$ cat config.mk
export PLATFORM = asap7
export DESIGN_NAME = result_serializer
export DESIGN_NICKNAME = d
export VERILOG_FILES = /design/src/rtl/result_serializer.sv
export SDC_FILE = /design/constraint.sdc
export NUM_CORES = 1
export LEC_CHECK = 0
export BUFFER_PORTS_ARGS = -buffer_cell BUFx2_ASAP7_75t_R
export CORE_ASPECT_RATIO = 0.75
export CORE_MARGIN = 1.2
export CORE_UTILIZATION = 23
export CORNER = BC
export DETAILED_ROUTE_END_ITERATION = 6
export HOLD_SLACK_MARGIN = 12.0
export PLACE_DENSITY_LB_ADDON = 0.3
export RECOVER_POWER = 50
export SYNTH_ARGS = -nofsm -noshare
export SYNTH_HDL_FRONTEND = slang
export SYNTH_SLANG_ARGS = --single-unit
$ cat constraint.sdc
# times in ps, capacitances in fF
create_clock -name clk -period 220 [get_ports clk]
set_input_delay 22 -clock clk [delete_from_list [all_inputs] [get_ports clk]]
set_output_delay 22 -clock clk [all_outputs]
set_load 0.5 [all_outputs]
$ cat src/rtl/result_serializer.sv
// result_serializer: streams a parallel result word out one bit at a time on
// ser_out, framed by ser_frame, with an optional trailing even-parity bit.
module result_serializer #(
  parameter int unsigned WIDTH     = 32,
  parameter bit          MSB_FIRST = 1'b1,
  parameter bit          PARITY_EN = 1'b1
) (
  input  logic             clk,
  input  logic             rst_n,
  input  logic             in_valid,
  output logic             in_ready,
  input  logic [WIDTH-1:0] in_data,
  input  logic             ser_en,
  output logic             ser_out,
  output logic             ser_frame,
  output logic             done
);

  localparam int unsigned CNT_W = $clog2(WIDTH);
  localparam logic [CNT_W-1:0] LAST_CNT = CNT_W'(WIDTH - 1);

  typedef enum logic [1:0] {
    IDLE   = 2'd0,
    DATA   = 2'd1,
    PARITY = 2'd2
  } state_t;

  state_t           state_q, state_d;
  logic [WIDTH-1:0] shreg_q, shreg_d;
  logic [CNT_W-1:0] cnt_q, cnt_d;
  logic             par_q, par_d;
  logic             ser_out_d;
  logic             ser_frame_d;
  logic             done_d;

  // in_ready only decodes the state register
  assign in_ready = (state_q == IDLE);

  // Next-state, datapath and next-output logic; ser_out/ser_frame/done are
  // precomputed here so they leave the block straight from flops.
  always_comb begin
    state_d = state_q;
    shreg_d = shreg_q;
    cnt_d   = cnt_q;
    par_d   = par_q;

    case (state_q)
      IDLE: begin
        if (in_valid) begin
          shreg_d = in_data;
          par_d   = ^in_data;
          cnt_d   = '0;
          state_d = DATA;
        end
      end
      DATA: begin
        if (ser_en) begin
          if (MSB_FIRST) begin
            shreg_d = {shreg_q[WIDTH-2:0], 1'b0};
          end else begin
            shreg_d = {1'b0, shreg_q[WIDTH-1:1]};
          end
          cnt_d = cnt_q + CNT_W'(1);
          if (cnt_q == LAST_CNT) begin
            state_d = PARITY_EN ? PARITY : IDLE;
          end
        end
      end
      PARITY: begin
        if (ser_en) begin
          state_d = IDLE;
        end
      end
      default: state_d = IDLE;
    endcase

    ser_frame_d = (state_d != IDLE);
    done_d      = (state_q != IDLE) && (state_d == IDLE);

    case (state_d)
      DATA:    ser_out_d = MSB_FIRST ? shreg_d[WIDTH-1] : shreg_d[0];
      PARITY:  ser_out_d = par_d;
      default: ser_out_d = 1'b0;
    endcase
  end

  // State, datapath and output registers; reset drops any word in flight
  always_ff @(posedge clk or negedge rst_n) begin
    if (!rst_n) begin
      state_q   <= IDLE;
      shreg_q   <= '0;
      cnt_q     <= '0;
      par_q     <= 1'b0;
      ser_out   <= 1'b0;
      ser_frame <= 1'b0;
      done      <= 1'b0;
    end else begin
      state_q   <= state_d;
      shreg_q   <= shreg_d;
      cnt_q     <= cnt_d;
      par_q     <= par_d;
      ser_out   <= ser_out_d;
      ser_frame <= ser_frame_d;
      done      <= done_d;
    end
  end

endmodule

; Word-level counts from Yosys, hierarchy flattened
; Index checks and enable logic that the tools add are counted.
[op_classes]
addsub = 1
n_eq_ne = 7
n_mux = 14
reduce_logical = 8
[ops]
columns = operator, n
row1 = 2-to-1 mux 32 bit, 2
row2 = one-hot mux 32 bit (2 select lines), 1
row3 = parity 32 bit, 1
row4 = 2-to-1 mux 5 bit, 2
row5 = one-hot mux 5 bit (2 select lines), 1
row6 = 2-to-1 mux 2 bit, 4
row7 = one-hot mux 2 bit (3 select lines), 1
row8 = nonzero test 2 bit, 3
row9 = "adder 5 x 1 -> 5 bit, second input constant", 1
row10 = "equality test 5 bit, second input constant", 1
row11 = "equality test 2 x 1 -> 1 bit, second input constant", 2
row12 = "equality test 2 bit, second input constant", 2
row13 = logical NOT 2 bit, 2
row14 = "!= test 2 bit, second input constant", 2
row15 = AND reduction 3 bit, 1
row16 = 2-to-1 mux 1 bit, 2
row17 = one-hot mux 1 bit (2 select lines), 1
row18 = logical AND 1 bit, 1
[totals]
ff_bits = 43
input_bits = 36
out_inout_bits = 4

; Logic depth before layout (Yosys ltp)
; Gate-level depths: netlist (run 1).
[depth]
depth_word = 6
depth_mapped = 7

; Worst setup path after synthesis (run 1)
; OpenSTA, ideal clock, no wires.
[synth_path]
path_kind = flip-flop to flip-flop
from = register state_q[1]
to = register cnt_q[3]
setup_ps = 15.3
arrival_time_ps = 153.6
required_time_ps = 204.7
slack_ps = 51.1
stages_incl_launch_ff = 6
n_path_buf = 0
cell_sequence = DFFASRHQNx1 -> INVx1 -> OR3x2 -> AND2x2 -> OR4x1 -> AOI22x1
[synth_via]
elab_chain_len = 3
[synth_rtl]
columns = element, line_no
row1 = "start, declared", 28  ; state_t state_q, state_d;
row2 = "start signal, assigned", 98  ; state_q <= state_d;
row3 = equality test 2 x 1 -> 1 bit or logical NOT 2 bit (tied branches), 47  ; case (state_q)
row4 = != test 2 bit (no line) or nonzero test 2 bit (tied branches), --
row5 = AND reduction 3 bit (no line), --
row6 = "end signal, assigned", 100  ; cnt_q <= cnt_d;
row7 = "end, declared", 30  ; logic [CNT_W-1:0] cnt_q, cnt_d;
; Parallel ways exist; a longest one is shown, timed or not.
; A chain may end at the register's enable or synchronous reset.

; Worst setup path after layout (run 1)
[layout_path]
from = register state_q[0]
to = register cnt_q[1]
; Same word-level chain as after synthesis.

==> results.yml, run 1 <==
outcome:
  status: "finished, final reports clean"
timing:
  setup_viol: 0
  fin_crit_ps: 191
  setup_ws_ps: 28.8
  tightest_slew_ps: 154
  slew_headroom_pct: 52.0
  rsz0062_at_grt: "false"
  skew_ps: 2.51
  timing.setup.tns_ps: 0
  holdWs_ps: 13.9
  fmax_ghz: 5.23
  finalHoldViolations: 0
  finalMaxSlewViolations: 0
  period_share_pct: 86.9
layout:
  fillers: 694
  layout_commonest_cell: "BUFx2"
  num_antenna_cells: 0
  finalNetCount: 380
  multi_input_area_sq_um: 14.8
  layout-drive-gt1-share_pct: 35.5
  fin_cells: 420
  final_cell_area_sq_um: 44.0
  regArea_sq_um: 16.3
  layout_common_cells: "78 x BUFx2, 43 x DFFASRHQNx1, 43 x TIEHIx1"
  syn2layout_area_growth_pct: 28.5
logic_synthesis:
  synthTopCellsByArea: "DFFASRHQNx1 48%, AO32x1 12%, AO21x1 8.4%, XNOR2x2 7.5%, XNOR2x1 6.1%"
  yosys_register_bits: 43
  ys_warn_count: 1
  synth_area_leader_cell: "DFFASRHQNx1"
  avgSynthCellArea_sq_um: 0.151
  synth_top_area_share_pct: 47.6
  synth_area_sq_um: 34.2
  syn_inst: 226
  synth_cell_types: 27
  synth.yosys.seq_area_share_pct: 47.6
clock_network:
  path_clk_slew_ps: 19
  cts_max_path_buffers: 2
  clock_sinks: 43
  cts_tree: "done"
  htree_levels: 2
  cts_buffers: 5
  clk_latency_ps: 43
  cts-resized-gates: 0
  root_buffer: "BUFx4"
power_and_ir_drop:
  ir_drop_mv: 4.80
  swShare_pct: 34.2
  p_int_uw: 790
  p_leak_nw: 21.4
  p_comb_share_pct: 45.0
  power_switching_uw: 410
  p_clk_share_pct: 13.4
  seqPwrFrac_pct: 41.6
  cellPowerDensity_nw_per_um2: 27300
critical_path:
  cp.required_ps: 250
  crit_arrival_ps: 221
  cp-start-kind: "register"
  path_cells: "AND2x2 -> NAND2x1 -> AND2x2 -> BUFx3 -> AO21x1 -> OA21x2"
  cp-end-kind: "register"
  crit_top_cell: "AND2x2"
  cp_top_family: "simple AND/OR/NAND/NOR gates"
  cp_slowest_cell: "DFFASRHQNx1"
  max_stage_delay_ps: 59
  crit_type: "reg2reg"
  worst-path-buf-inv: 1
  critPathMaxFanout: 21
route:
  vias: 2550
  wirelength_microns: 727
  wl_per_cell_microns: 1.73
  drtIter0Drc: 118
  first_pass_iters: 4
  drc: 0
  ant_nets: 0
  viasPerCell: 6.07
floorplanning:
  die_w_microns: 16.5
  die_h_microns: 13.0
  die_area_sq_um: 214
  core_sq_um: 144
  initial_utilization_pct: 23.8
  fp-row-count: 38
  io_pins: 40
hold_path:
  hp-class: "in2async"
global_routing:
  grt_max_degree: 44
  grt_overflow_total: 0
  grt_pass1_vias: 2439
  grt_usage_pct: 4.38
  grt_first_pass_wirelength_mm: 1.19
run:
  cap_violations: 0
place:
  port_buffers: 39
  dpl_cell_area_sq_um: 40.5
  gp_congestion: 0.538
  dp_cells: 374
  dp.final_hpwl_microns: 514
  dp_slack_ps: 31.7
## registers in the layout, indices dropped and copies added, names as in the netlist
signal,count
par_q,1
ser_out,1
cnt_q,5
ser_frame,1
shreg_q,32
done,1
state_q,2
## area by class of cell
| cell class | instances | area share, % |
|---|---|---|
| tie cells | 43 | 4.28 |
| multi-input cells | 126 | 33.7 |
| inverters | 41 | 4.11 |
| well taps | 76 | 5.04 |
| clock buffers | 5 | 1.16 |
| flip-flops and latches | 43 | 37.1 |
| repair buffers | 84 | 14.3 |
| clock inverters | 2 | 0.365 |
## per-layer routing
metal  global-route usage (%)  wire [microns]  vias to the layer above
M4                       1.80              76                       30
M2                       11.2             317                     1421
M6                          0               0                        0
M1                          -               -                      953
M7                          0               0                        -
M5                      0.977              21                        0
M3                       7.59             312                      146
## synthesized netlist by cell type, drive strengths merged
| master | number |
|---|---|
| AO32 | 34 |
| DFFASRHQN | 43 |
| OA21 | 3 |
| INV | 41 |
| XNOR2 | 28 |
| OR3 | 2 |
| BUF | 15 |
| NAND2 | 4 |
| AOI22 | 1 |
| OR4 | 3 |
| AO221 | 1 |
| AND2 | 4 |
| XOR2 | 3 |
| TIEHI | 1 |
| OR2 | 2 |
| NOR2 | 1 |
| OAI21 | 2 |
| AND3 | 2 |
| AOI21 | 2 |
| AO21 | 34 |
## timing repair
action,CTS,global route
endpoints found under the hold margin,79,0
hold buffers,39,0
setup buffers,0,0
## power by group through the flow
stage / logic, mW / registers [mW] / clock network [mW]
after floorplan: 0.463 / 0.499 / 0
after global routing: 0.570 / 0.505 / 0.174
after detailed placement: 0.522 / 0.508 / 0
after CTS: 0.540 / 0.500 / 0.164
after global placement: 0.521 / 0.507 / 0
final: 0.540 / 0.499 / 0.161
## worst paths after layout
path	from	to	slack, ps	cells past startpoint
worst max-delay path	state_q[0]	cnt_q[1]	29	6
worst min-delay path	rst_n	shreg_q[3]	14	2
worst max register to register	state_q[0]	cnt_q[1]	29	6
worst min register to register	cnt_q[3]	cnt_q[3]	41	1
max in group asynchronous	rst_n	shreg_q[15]	174	2
min in group clk	in_data[20]	shreg_q[20]	15	4
## through the flow
step           utilization, %  power (mW)
6_report                 30.5        1.20
5_1_grt                  30.5        1.25
4_1_cts                  30.5        1.20
3_5_place_dp             28.1        1.03
3_3_place_gp             28.1        1.03
2_1_floorplan               -       0.962
## logic make-up (layout without fill, tap and decap cells)
kind of cell	count (synthesis)	after routing	share of synthesized area [%]
other	1	43	0.128
buffers and inverters	56	132	8.90
xor gates and xnor gates	31	31	15.0
DFF	43	43	47.6
and+or+nand+nor	18	18	4.86
AOI/OAI and AO/OA	77	77	23.4
No activity file was read; power rests on OpenSTA's default activity.
==> run 2, diff against run 1 <==
Settings changed: CORE_MARGIN 1.2 to 1.5, CTS_CLUSTER_SIZE set to 12.
==> results.yml, run 2 (same netlist as run 1, synthesis figures left out) <==
clock_network:
  clk_latency_ps: 42
  clock_sinks: 43
  cts_setup_buffers: 0
  cts_buffers: 5
  root_buffer: "BUFx4"
  htree_levels: 2
  cts_tree: "done"
  cts_max_path_buffers: 2
  path_clk_slew_ps: 18
layout:
  layout-drive-gt1-share_pct: 35.5
  layout_common_cells: "78 x BUFx2, 43 x DFFASRHQNx1, 43 x TIEHIx1"
  multi_input_area_sq_um: 14.8
  regMostFlops: "shreg_q"
  top_regs: "shreg_q (32), cnt_q (5), state_q (2)"
  num_antenna_cells: 0
  regArea_sq_um: 16.3
  largest_reg_flops: 32
  syn2layout_area_growth_pct: 29.6
  fin_cells: 420
  layout_commonest_cell: "BUFx2"
  finalNetCount: 380
  fillers: 666
place:
  port_buffers: 39
  dp_slack_ps: 29.5
  dp_cells: 374
  dp.final_hpwl_microns: 545
  gp_congestion: 0.518
timing:
  holdWs_ps: 11.3
  period_share_pct: 88.4
  timing.setup.tns_ps: 0
  slew_headroom_pct: 49.8
  rsz0062_at_grt: "false"
  tightest_slew_ps: 161
  fin_crit_ps: 194
  finalMaxSlewViolations: 0
  skew_ps: 2.15
  fmax_ghz: 5.14
  finalHoldViolations: 0
  setup_ws_ps: 25.5
  setup_viol: 0
route:
  wirelength_microns: 757
  drc: 0
  vias: 2574
  drtIter0Drc: 102
  viasPerCell: 6.13
  ant_nets: 0
  wl_per_cell_microns: 1.80
  first_pass_iters: 4
floorplanning:
  core_sq_um: 144
  io_pins: 40
  fp-row-count: 38
  die_w_microns: 17.1
  die_h_microns: 13.6
  die_area_sq_um: 232
  initial_utilization_pct: 23.8
hold_path:
  hp-class: "in2async"
critical_path:
  crit_type: "reg2reg"
  cp_top_family: "simple AND/OR/NAND/NOR gates"
  max_stage_delay_ps: 58
  cp-end-kind: "register"
  worst-path-buf-inv: 1
  cp.required_ps: 251
  critPathMaxFanout: 22
  cp_slowest_cell: "DFFASRHQNx1"
  path_cells: "AND2x2 -> NAND2x1 -> AND2x2 -> BUFx6f -> AO221x1"
  crit_arrival_ps: 225
  crit_top_cell: "AND2x2"
  r2r_setup_slack_ps: 26
  cp-start-kind: "register"
global_routing:
  grt_usage_pct: 4.15
  grt_max_degree: 44
  grt_first_pass_wirelength_mm: 1.21
  grt_pass1_vias: 2405
  grt_overflow_total: 0
power_and_ir_drop:
  power_mw: 1.25
  p_leak_nw: 21.8
  ir_drop_mv: 5.10
  cellPowerDensity_nw_per_um2: 28100
outcome:
  status: "finished, final reports clean"
run:
  cap_violations: 0
==> run 2: worst paths after layout <==
| path | endpoint | start | cells after the start |
|---|---|---|---|
| worst max-delay path | shreg_q[26] | state_q[0] | 5 |
| worst min register to register | cnt_q[3] | cnt_q[3] | 1 |
| max in group asynchronous | shreg_q[20] | rst_n | 2 |
| worst max register to register | shreg_q[26] | state_q[0] | 5 |
| worst min-delay path | shreg_q[3] | rst_n | 2 |
| min in group clk | shreg_q[20] | in_data[20] | 4 |
==> run 2: worst register-to-register path, stage delays in order, from the launching register on <==
cell and delay [ps]:
DFFASRHQNx1 58, AND2x2 27, NAND2x1 14, AND2x2 31
BUFx6f 28, AO221x1 25
==> run 2: timing repair <==
item	in CTS	in global routing
resized for setup	0	0
hold buffers	39	0
hold endpoints to repair	69	0
==> run 2: power by group <==
group / switching [mW] / leakage [nW] / internal (mW)
Combinational: 0.258 / 16.4 / 0.287
Clock: 0.0957 / 0.761 / 0.106
Sequential: 0.0535 / 4.73 / 0.446
Total: 0.407 / 21.8 / 0.839
==> run 2: layout make-up <==
cell class | count | area share (%)
tie | 43 | 4.24
multi-input combinational | 126 | 33.4
timing repair buffer | 84 | 14.4
inverter | 41 | 4.08
tap | 76 | 5.00
sequential | 43 | 36.8
clock buffer | 7 | 2.07
==> run 2: routing by layer <==
metal / wire, microns / track usage (%) / vias up
M7: 0 / 0 / -
M6: 0 / 0 / 0
M5: 29 / 1.37 / 0
M4: 84 / 1.58 / 24
M3: 309 / 6.57 / 180
M2: 334 / 11.1 / 1421
M1: - / - / 949
==> run 2: per-stage QoR <==
step	instance area, sq um	util (%)
2_1_floorplan	36.1	-
3_3_place_gp	40.6	28.2
3_5_place_dp	40.6	28.2
4_1_cts	44.3	30.8
5_1_grt	44.3	30.8
6_report	44.3	30.8
==> run 3, diff against run 2 <==
Settings changed: RECOVER_POWER 50 to 100.
==> results.yml, run 3 (same netlist as run 1, synthesis figures left out) <==
run:
  cap_violations: 0
timing:
  fin_crit_ps: 199
  rsz0062_at_grt: "false"
  setup_viol: 0
  finalMaxSlewViolations: 0
  period_share_pct: 90.4
  skew_ps: 2.45
  finalHoldViolations: 0
  timing.setup.tns_ps: 0
  tightest_slew_ps: 155
  slew_headroom_pct: 51.5
  fmax_ghz: 5.03
place:
  dp.final_hpwl_microns: 545
  port_buffers: 39
  gp_congestion: 0.518
floorplanning:
  die_area_sq_um: 232
  die_h_microns: 13.6
  die_w_microns: 17.1
  io_pins: 40
  core_sq_um: 144
  fp-row-count: 38
  initial_utilization_pct: 23.8
route:
  drc: 0
  drtIter0Drc: 102
  wl_per_cell_microns: 1.82
  wirelength_microns: 764
  routed-wl-m3_microns: 311
  first_pass_iters: 4
  viasPerCell: 6.24
  ant_nets: 0
  vias: 2621
  m2_length_microns: 337
  m4WireLength_microns: 85
clock_network:
  cts_tree: "done"
  cts-resized-gates: 0
  clk_latency_ps: 43
  cts_max_path_buffers: 2
  root_buffer: "BUFx4"
  htree_levels: 2
  cts_buffers: 5
  clock_sinks: 43
  path_clk_slew_ps: 18
layout:
  finalNetCount: 380
  regMostFlops: "shreg_q"
  fillers: 671
  layout_commonest_cell: "BUFx2"
  multi_input_area_sq_um: 14.8
  largest_reg_flops: 32
  top_regs: "shreg_q (32), cnt_q (5), state_q (2)"
  layout-drive-gt1-share_pct: 35.2
  num_antenna_cells: 0
  syn2layout_area_growth_pct: 29.1
  regArea_sq_um: 16.3
  fin_util_pct: 30.7
  layout_common_cells: "81 x BUFx2, 43 x DFFASRHQNx1, 43 x TIEHIx1"
critical_path:
  crit_type: "reg2reg"
  critPathMaxFanout: 20
  rr_worst_depth: 6
  r2r_setup_slack_ps: 21
  rr_startpoint: "state_q[0]"
  crit_arrival_ps: 229
  cp-start-kind: "register"
  cp-end-kind: "register"
  r2r-end: "cnt_q[2]"
  cp.required_ps: 250
hold_path:
  hp-class: "in2async"
outcome:
  status: "finished, final reports clean"
global_routing:
  grt_max_degree: 44
  grt_overflow_total: 0
  grt_first_pass_wirelength_mm: 1.21
  grt_pass1_vias: 2405
  grt_usage_pct: 4.15
power_and_ir_drop:
  power_mw: 1.24
  p_leak_nw: 21.5
  cellPowerDensity_nw_per_um2: 28100
  ir_drop_mv: 5.11
-- run 3: cell count changes in the layout (fill, tap and decap cells not counted) --
cell / delta
BUFx6f: -2
BUFx2: +3
BUFx3: -1
OR3x1: +1
OR3x2: -1
-- run 3: critical path, cell delays in order (launching register included) --
cell,delay [ps]
DFFASRHQNx1,58
INVx1,14
AND2x2,32
BUFx2,38
OAI21x1,13
AO21x1,17
NAND2x1,10
-- run 3: layer usage --
metal,GRT usage [%],part of all wire (%),vias up
M7,0,0,-
M6,0,0,0
M5,1.37,3.8,0
M4,1.58,11,26
M3,6.57,41,193
M2,11.1,44,1453
M1,-,-,949
-- run 3: worst max-delay path by stage --
stage | startpoint | to | slack (ps) | cells after the start
floorplan | state_q[1] | cnt_q[3] | 51 | 5
global placement | state_q[0] | shreg_q[26] | 31 | 5
detailed placement | state_q[0] | shreg_q[26] | 30 | 5
CTS | state_q[0] | shreg_q[26] | 28 | 5
global route | state_q[0] | cnt_q[2] | 15 | 6
finish | state_q[0] | cnt_q[2] | 21 | 6
-- run 3: repair_timing --
action	4_1_cts	5_1_grt
hold buffers	39	0
hold endpoints to repair	69	0
setup buffers	0	0
-- run 3: power breakdown --
group          switching (mW)  internal (mW)
registers              0.0537          0.446
clock network          0.0964          0.106
logic                   0.258          0.282
-- run 3: cell type report --
type / count / share of cell area (%)
clock buffers: 7 / 2.08
inverters: 41 / 4.09
multi-input cells: 126 / 33.5
flip-flops and latches: 43 / 36.9
well taps: 76 / 5.02
tie cells: 43 / 4.26
repair buffers: 84 / 14.1
-- run 3: stage by stage --
step / worst slack [ps] / area [sq um] / instances / hold slack [ps]
global route: 14.8 / 44.2 / 420 / 14.8
CTS: 28.1 / 44.3 / 420 / 14.3
finish: 21.1 / 44.2 / 420 / 12.9
global placement: 30.9 / 40.6 / 374 / 40.9
floorplan: 51.1 / 36.1 / 268 / 5.10
detailed placement: 29.5 / 40.6 / 374 / 40.6
